**config.mk**
```make
export PLATFORM = ihp-sg13g2
export DESIGN_NAME = l2_mem_bridge
export DESIGN_NICKNAME = d
export VERILOG_FILES = /design/src/rtl/l2_mem_bridge.sv
export SDC_FILE = /design/constraint.sdc
export NUM_CORES = 2
export LEC_CHECK = 0
export ABC_AREA = 1
export BUFFER_PORTS_ARGS = -buffer_cell sg13g2_buf_2
export CAP_MARGIN = 0
export CORE_ASPECT_RATIO = 1.25
export CORE_MARGIN = 22
export CORE_UTILIZATION = 50
export DETAILED_ROUTE_END_ITERATION = 12
export PLACE_DENSITY_LB_ADDON = 0.25
export SETUP_SLACK_MARGIN = 0.1
export SYNTH_ARGS = -nofsm -noshare
export SYNTH_HDL_FRONTEND = slang
export SYNTH_SLANG_ARGS = --single-unit
```
**constraint.sdc**
```tcl
create_clock -name clk -period 22 [get_ports clk]
set_input_delay 0 -clock clk [delete_from_list [all_inputs] [get_ports clk]]
set_output_delay 0 -clock clk [all_outputs]
set_load 0.02 [all_outputs]
```
**src/rtl/l2_mem_bridge.sv**
```systemverilog
// L2 line request to AXI4 burst bridge: one write-back (AW/W/B) or fill (AR/R)
// in flight at a time, finished by a single-cycle mem_ack.
module l2_mem_bridge #(
  parameter int PADDR_WIDTH = 56,
  parameter int LINE_SIZE   = 64,
  parameter int BUS_WIDTH   = 64,
  parameter int BEATS       = LINE_SIZE * 8 / BUS_WIDTH
) (
  input  logic                       clk,
  input  logic                       rst,
  input  logic                       mem_req,
  input  logic                       mem_we,
  input  logic [PADDR_WIDTH-1:0]     mem_addr,
  input  logic [LINE_SIZE*8-1:0]     mem_wdata,
  output logic                       mem_ack,
  output logic [LINE_SIZE*8-1:0]     mem_rdata,
  output logic                       mem_error,
  output logic                       m_awvalid,
  input  logic                       m_awready,
  output logic [PADDR_WIDTH-1:0]     m_awaddr,
  output logic [7:0]                 m_awlen,
  output logic [2:0]                 m_awsize,
  output logic [1:0]                 m_awburst,
  output logic                       m_wvalid,
  input  logic                       m_wready,
  output logic [BUS_WIDTH-1:0]       m_wdata,
  output logic [BUS_WIDTH/8-1:0]     m_wstrb,
  output logic                       m_wlast,
  input  logic                       m_bvalid,
  output logic                       m_bready,
  input  logic [1:0]                 m_bresp,
  output logic                       m_arvalid,
  input  logic                       m_arready,
  output logic [PADDR_WIDTH-1:0]     m_araddr,
  output logic [7:0]                 m_arlen,
  output logic [2:0]                 m_arsize,
  output logic [1:0]                 m_arburst,
  input  logic                       m_rvalid,
  output logic                       m_rready,
  input  logic [BUS_WIDTH-1:0]       m_rdata,
  input  logic [1:0]                 m_rresp,
  input  logic                       m_rlast
);

  localparam int LINE_W = LINE_SIZE * 8;
  localparam int STRB_W = BUS_WIDTH / 8;
  localparam int CNT_W  = $clog2(BEATS) + 1;
  localparam logic [CNT_W-1:0]       LAST_IDX = CNT_W'(BEATS - 1);
  localparam logic [CNT_W-1:0]       NBEATS   = CNT_W'(BEATS);
  localparam logic [PADDR_WIDTH-1:0] OFF_MASK = PADDR_WIDTH'(LINE_SIZE - 1);
  localparam logic [7:0]             AX_LEN   = 8'(BEATS - 1);
  localparam logic [2:0]             AX_SIZE  = 3'($clog2(STRB_W));
  localparam logic [1:0]             AX_INCR  = 2'b01;

  typedef enum logic [2:0] {
    S_IDLE, S_AW, S_W, S_B, S_AR, S_R, S_ACK
  } state_e;

  state_e                 state_q, state_d;
  logic [PADDR_WIDTH-1:0] addr_q, addr_d;
  logic [LINE_W-1:0]      wdata_q, wdata_d;
  logic [LINE_W-1:0]      rbuf_q, rbuf_d;
  logic [CNT_W-1:0]       cnt_q, cnt_d;
  logic                   err_q, err_d;
  logic [CNT_W-2:0]       beat_idx;

  assign beat_idx = cnt_q[CNT_W-2:0];

  always_ff @(posedge clk or posedge rst) begin
    if (rst) begin
      state_q <= S_IDLE;
      addr_q  <= '0;
      wdata_q <= '0;
      rbuf_q  <= '0;
      cnt_q   <= '0;
      err_q   <= 1'b0;
    end else begin
      state_q <= state_d;
      addr_q  <= addr_d;
      wdata_q <= wdata_d;
      rbuf_q  <= rbuf_d;
      cnt_q   <= cnt_d;
      err_q   <= err_d;
    end
  end

  always_comb begin
    state_d = state_q;
    addr_d  = addr_q;
    wdata_d = wdata_q;
    rbuf_d  = rbuf_q;
    cnt_d   = cnt_q;
    err_d   = err_q;
    unique case (state_q)
      S_IDLE: begin
        if (mem_req) begin
          addr_d  = mem_addr & ~OFF_MASK;
          wdata_d = mem_wdata;
          cnt_d   = '0;
          err_d   = 1'b0;
          state_d = mem_we ? S_AW : S_AR;
        end
      end
      S_AW: if (m_awready) state_d = S_W;
      S_W: begin
        if (m_wready) begin
          cnt_d = cnt_q + 1'b1;
          if (cnt_q == LAST_IDX) state_d = S_B;
        end
      end
      S_B: begin
        if (m_bvalid) begin
          err_d   = err_q | (m_bresp != 2'b00);
          state_d = S_ACK;
        end
      end
      S_AR: if (m_arready) state_d = S_R;
      S_R: begin
        if (m_rvalid) begin
          // Counter saturates at BEATS so every overflow beat stays detectable.
          if (cnt_q < NBEATS) begin
            rbuf_d[beat_idx*BUS_WIDTH +: BUS_WIDTH] = m_rdata;
            cnt_d = cnt_q + 1'b1;
          end
          err_d = err_q | (m_rresp != 2'b00) | (cnt_q >= NBEATS)
                | (m_rlast && (cnt_q != LAST_IDX));
          if (m_rlast) begin
            state_d = S_ACK;
            if (err_d) rbuf_d = '0;
          end
        end
      end
      S_ACK:   state_d = S_IDLE;
      default: state_d = S_IDLE;
    endcase
  end

  // Attribute fields read zero outside their own address phase.
  assign m_awvalid = (state_q == S_AW);
  assign m_awaddr  = addr_q;
  assign m_awlen   = m_awvalid ? AX_LEN  : 8'd0;
  assign m_awsize  = m_awvalid ? AX_SIZE : 3'd0;
  assign m_awburst = m_awvalid ? AX_INCR : 2'd0;

  assign m_wvalid  = (state_q == S_W);
  assign m_wdata   = wdata_q[beat_idx*BUS_WIDTH +: BUS_WIDTH];
  assign m_wstrb   = m_wvalid ? {STRB_W{1'b1}} : '0;
  assign m_wlast   = m_wvalid && (cnt_q == LAST_IDX);
  assign m_bready  = (state_q == S_B);

  assign m_arvalid = (state_q == S_AR);
  assign m_araddr  = addr_q;
  assign m_arlen   = m_arvalid ? AX_LEN  : 8'd0;
  assign m_arsize  = m_arvalid ? AX_SIZE : 3'd0;
  assign m_arburst = m_arvalid ? AX_INCR : 2'd0;
  assign m_rready  = (state_q == S_R);

  assign mem_ack   = (state_q == S_ACK);
  assign mem_error = mem_ack & err_q;
  assign mem_rdata = rbuf_q;

endmodule
```
## Word-level counts from Yosys, hierarchy flattened

Index checks and enable logic that the tools add are counted.
W data, S select, Z words.

- Bits in registers: 1082
- Logic and storage cells: 77
- Output and inout port bits: 730
- Input port bits: 646

- $add $sub $neg: 2
- Reduce and logical (&&, ||, !) cells: 12
- Muxes and demuxes: 30
- Order comparisons: 2
- Shift-type cells: 3
- Bitwise operators: 5
- Equality and inequality tests: 17

Operator list:

| cell | number |
|---|---|
| $mux W512 | 3 |
| $bwmux W512 | 1 |
| $shift A64 B34 Y512 const A | 1 |
| $shiftx A512 B10 Y64 | 1 |
| $shiftx A64 B34 Y512 | 1 |
| $neg A9 Y34 | 1 |
| $mux W3 | 11 |
| $pmux W3 S6 | 1 |
| $mux W4 | 4 |
| $ne A2 B1 Y1 const B | 6 |
| $pmux W4 S3 | 1 |
| $eq A3 B3 Y1 const B | 3 |
| $mux W8 | 1 |
| $reduce_and A8 Y1 | 1 |
| $eq A3 B2 Y1 const B | 2 |
| $ne A2 B2 Y1 const B | 3 |
| $reduce_bool A3 Y1 | 2 |
| $mux W1 | 5 |
| $reduce_and A5 Y1 | 1 |
| $add A4 B1 Y4 const B | 1 |
| $eq A4 B3 Y1 const B | 1 |
| $ge A4 B4 Y1 const B | 1 |
| $lt A4 B4 Y1 const B | 1 |
| $mux W2 | 2 |
| other kinds (10) | 16 |

## Depth between registers and ports, before layout

- Word-level depth: 6
- Gate-level depth with buffers: 13
- Gate-level depth less buffers: 8

## Least setup slack after synthesis

OpenSTA, ideal clock, no wires.

- Path kind: register -> register
- Start point: register cnt_q[0]
- End point: register rbuf_q[360] (netlist: mem_rdata[360])
- Data arrival time: 1037 ps
- Setup time: 117 ps
- Slack: 20847 ps
- Required time: 21883 ps
- Stages on the path, launching flop included: 14
- Clock period less this slack: 1153 ps
- Buffers on the path: 5
- Cells stage by stage: dfrbpq_1 buf_8 nor2_2 buf_8 xnor2_1 nand2_2 inv_2 buf_8 buf_16 buf_16 nand2b_2 nand2_1 nand2_2 nand2_2

- Longest elaborated chain between the ends: 6
- Elaborated cells on any way between the ends: 13
- Those cells by class: add/sub: 1; order compare: 2; eq/ne: 1; shift: 2; mux: 4; bitwise: 2; reduce/logical: 1

RTL lines:

| element | line | text |
|---|---|---|
| from (decl) | 63 | `logic [CNT_W-1:0] cnt_q, cnt_d;` |
| from (signal assigned) | 82 | `cnt_q <= cnt_d;` |
| $neg A9 Y34 | 122 | `rbuf_d[beat_idx*BUS_WIDTH +: BUS_WIDTH] = m_rdata;` |
| $shiftx A64 B34 Y512 or $shift A64 B34 Y512 (tied branches) | 122 |  |
| $bwmux W512 | 122 |  |
| $mux W512 | 121 | `if (cnt_q < NBEATS) begin` |
| $mux W512 | 129 | `if (err_d) rbuf_d = '0;` |
| $mux W512 * | 127 | `if (m_rlast) begin` |
| to (signal assigned) | 81 | `rbuf_q <= rbuf_d;` |
| to (decl) | 62 | `logic [LINE_W-1:0] rbuf_q, rbuf_d;` |

Every way passes the cells marked *; elsewhere a longest branch is shown, timed or not.
A chain may end at the register's enable or synchronous reset.

==> impl_metrics.py <==
metrics = {
    "status": {
        "status": "complete, but fails checks",
        "violations": "max-fanout violations",
    },
    "setup_path": {
        "worstPathMaxFanout": 8,
        "start_kind": "input pin",
        "critPathKind": "in -> async",
        "cp.arrival_ns": 3.46,
        "end_kind": "asynchronous set/reset pin",
        "cp.required_ns": 22.23,
    },
    "power": {
        "power_density_mw_per_mm2": 72.8,
        "power.leakage_uw": 5.36,
        "finalPower_uw": 9220,
        "ir_worst_vdd_mv": 3.45,
    },
    "timing": {
        "slew_violations": 0,
        "maxSlewHeadroom_pct": 67.2,
        "rsz0062_at_grt": "false",
        "finalHoldViolCount": 0,
        "finalSetupTns_ns": 0,
        "drv_fanout": 1,
        "worst_pin_slew_ns": 0.823,
        "fmax_mhz": 310,
        "fin_crit_ns": 3.23,
        "setup_violations": 0,
        "timing.final.crit_share_pct": 14.7,
        "skew_ns": 0.0133,
    },
    "global_routing": {
        "antenna_found_initial": 4,
        "grt_pass1_vias": 49058,
        "grt_overflow": 0,
        "grt_first_pass_wirelength_um": 438000,
        "grtUsageTotal_pct": 16.8,
        "grt_max_degree": 17,
    },
    "die": {
        "core-area_sq_mm": 0.193,
        "ioPinCount": 1376,
        "rows": 130,
        "die_area_sq_mm": 0.235,
        "start_util_pct": 50.2,
        "die_h_um": 537,
        "die_x_um": 438,
        "tap_cells": 0,
    },
    "detailed_routing": {
        "drt_iter0_drc": 4140,
        "wl_metal2_um": 146000,
        "firstDrtPassIters": 5,
        "wl_metal3_um": 147000,
        "drc": 0,
        "wl_per_cell_um": 40.8,
        "wl_metal4_um": 21400,
        "vias_per_cell": 6.48,
        "antenna_left": 0,
        "wirelength_um": 317000,
        "vias": 50420,
    },
    "logic_synthesis": {
        "yosys_most_used_dff": "dfrbpq_1",
        "synth_area_per_cell_sq_um": 17.9,
        "synth.most_common_cell": "nand2_1",
        "synth_top_area_cell": "dfrbpq_1",
        "synth-seq-cells": 1082,
        "syn_area_sq_mm": 0.0971,
        "yosysWarnings": 1,
        "synth.area.top_cells": "dfrbpq_1 55%, nand2_1 14%, mux2_1 10%",
        "seq_area_frac_synth_pct": 54.6,
        "synth_top_area_share_pct": 54.6,
        "synthTopCellsByCount": "1,910 x nand2_1, 1,082 x dfrbpq_1, 556 x mux2_1",
        "syn-instance-count": 5416,
        "synth.distinct_cells": 31,
    },
    "place": {
        "dpl.hpwl_um": 237000,
        "io_buffers": 1343,
        "gp_congestion": 0.688,
    },
    "cts": {
        "clock_sinks": 1082,
        "cts_made_buffers": 185,
        "cts_setup_buffers": 0,
        "cts_buffer_depth": 4,
        "clkTransAtPathRegs_ns": 0.03,
        "cts_tree": "done",
        "clk_latency_ns": 0.42,
        "htreeDepth": 5,
        "cts-root-buf": "buf_16",
    },
    "cells_and_area": {
        "drive_gt1_share_pct": 21.4,
        "area_growth_pct": 30.5,
        "utilization_pct": 65.5,
        "fill_cells": 8672,
        "multi_input_comb_area_sq_mm": 0.0366,
        "fin_nets": 8416,
        "final-seq-area_sq_mm": 0.0530,
    },
    "worst_hold_path": {
        "hold_class": "in -> reg",
    },
    "job": {
        "maxCapViolCount": 0,
    },
}
[state kept, by name, indices dropped and copies added (netlist names)]
signal,cells
mem_rdata,512
state_q,3
err_q,1
cnt_q,4
m_araddr,50
wdata_q,512
[placed cells by master, fill, tap and decap left out]
cell              n
a21oi_1         115
a21oi_2           1
a221oi_1         99
a22oi_1         106
and2_1           19
and3_1            2
antennanp         1
buf_1           708
buf_16          194
buf_2          1343
dfrbpq_1       1082
dlygate4sd3_1   642
inv_1            26
inv_2             4
inv_4             2
mux2_1          556
nand2_1        1910
nand2_2          24
nand2b_1        166
nand2b_2         90
nand3_1          19
nand3b_1          1
nor2_1          153
nor2_2            6
nor2b_1          76
nor3_1            7
nor3_2            1
nor4_1            2
o21ai_1         395
tielo            26
xnor2_1           2
[cells by family (layout without fill, tap and decap cells)]
logic type	count (synthesis)	in the layout	synth area share, %
AO/OA/AOI/OAI	716	716	7.45
XOR/XNOR	2	2	0.0299
other	1	27	0.00748
AND/OR/NAND/NOR	2476	2476	19.9
flip-flops	1082	1082	54.6
multiplexers	556	556	10.4
buffers and inverters	583	2919	7.64
[routing by layer]
metal	GRT usage, %	vias to the layer above	share of wire, %
Metal1	-	23264	-
Metal2	38.8	24490	46
Metal3	27.8	2545	46
Metal4	1.18	121	6.7
Metal5	0.285	-	0.72
[power by group]
group / switching, uW / internal, uW
Clock: 640 / 1280
Sequential: 434 / 3880
Combinational: 1760 / 1220
[worst paths after layout]
path / from / end / slack (ns) / cells after the start
worst max-delay path: rst / m_araddr[26] / 18.77 / 16
worst min-delay path: m_wready / cnt_q[0] / 0.09 / 7
worst max register to register: state_q[1] / m_araddr[32] / 18.98 / 14
worst min register to register: wdata_q[505] / wdata_q[505] / 0.29 / 2
max in group clk: state_q[1] / m_araddr[32] / 18.98 / 14
min in group asynchronous: rst / mem_rdata[264] / 0.26 / 3
[metrics by stage]
| step | instance area, sq um | std cells | hold WS, ns | setup slack [ns] |
|---|---|---|---|---|
| after global placement | 107000 | 6941 | 0.184 | 18.86 |
| after detailed placement | 107000 | 6941 | 0.182 | 18.78 |
| after global routing | 127000 | 7778 | 0.0306 | 18.68 |
| final | 127000 | 7778 | 0.0904 | 18.77 |
| after CTS | 127000 | 7777 | 0.0105 | 18.91 |
| after floorplan | 97200 | 5441 | 0.114 | 3.68 |
[area by class of cell]
| class | instances | share of cell area [%] |
|---|---|---|
| inverter | 32 | 0.152 |
| antenna | 1 | 0.00430 |
| clock buffer | 194 | 6.95 |
| timing repair buffer | 2693 | 22.0 |
| tie | 26 | 0.149 |
| multi-input combinational | 3750 | 28.9 |
| sequential | 1082 | 41.9 |
[what timing repair did]
action / in CTS / in global routing
resized for setup: 0 / 0
hold buffers: 642 / 0
hold endpoints to repair: 1071 / 0
[critical path: stages]
cell and delay, ns:
dlygate4sd3_1 0.36, buf_2 0.07, inv_1 0.11, buf_1 0.23, buf_1 0.25, buf_1 0.24, buf_1 0.23, buf_1 0.22
buf_1 0.27, buf_1 0.24, buf_1 0.17, buf_1 0.18, buf_1 0.18, buf_1 0.19, buf_1 0.24, buf_1 0.27
Power figures use the tool's default switching activity.
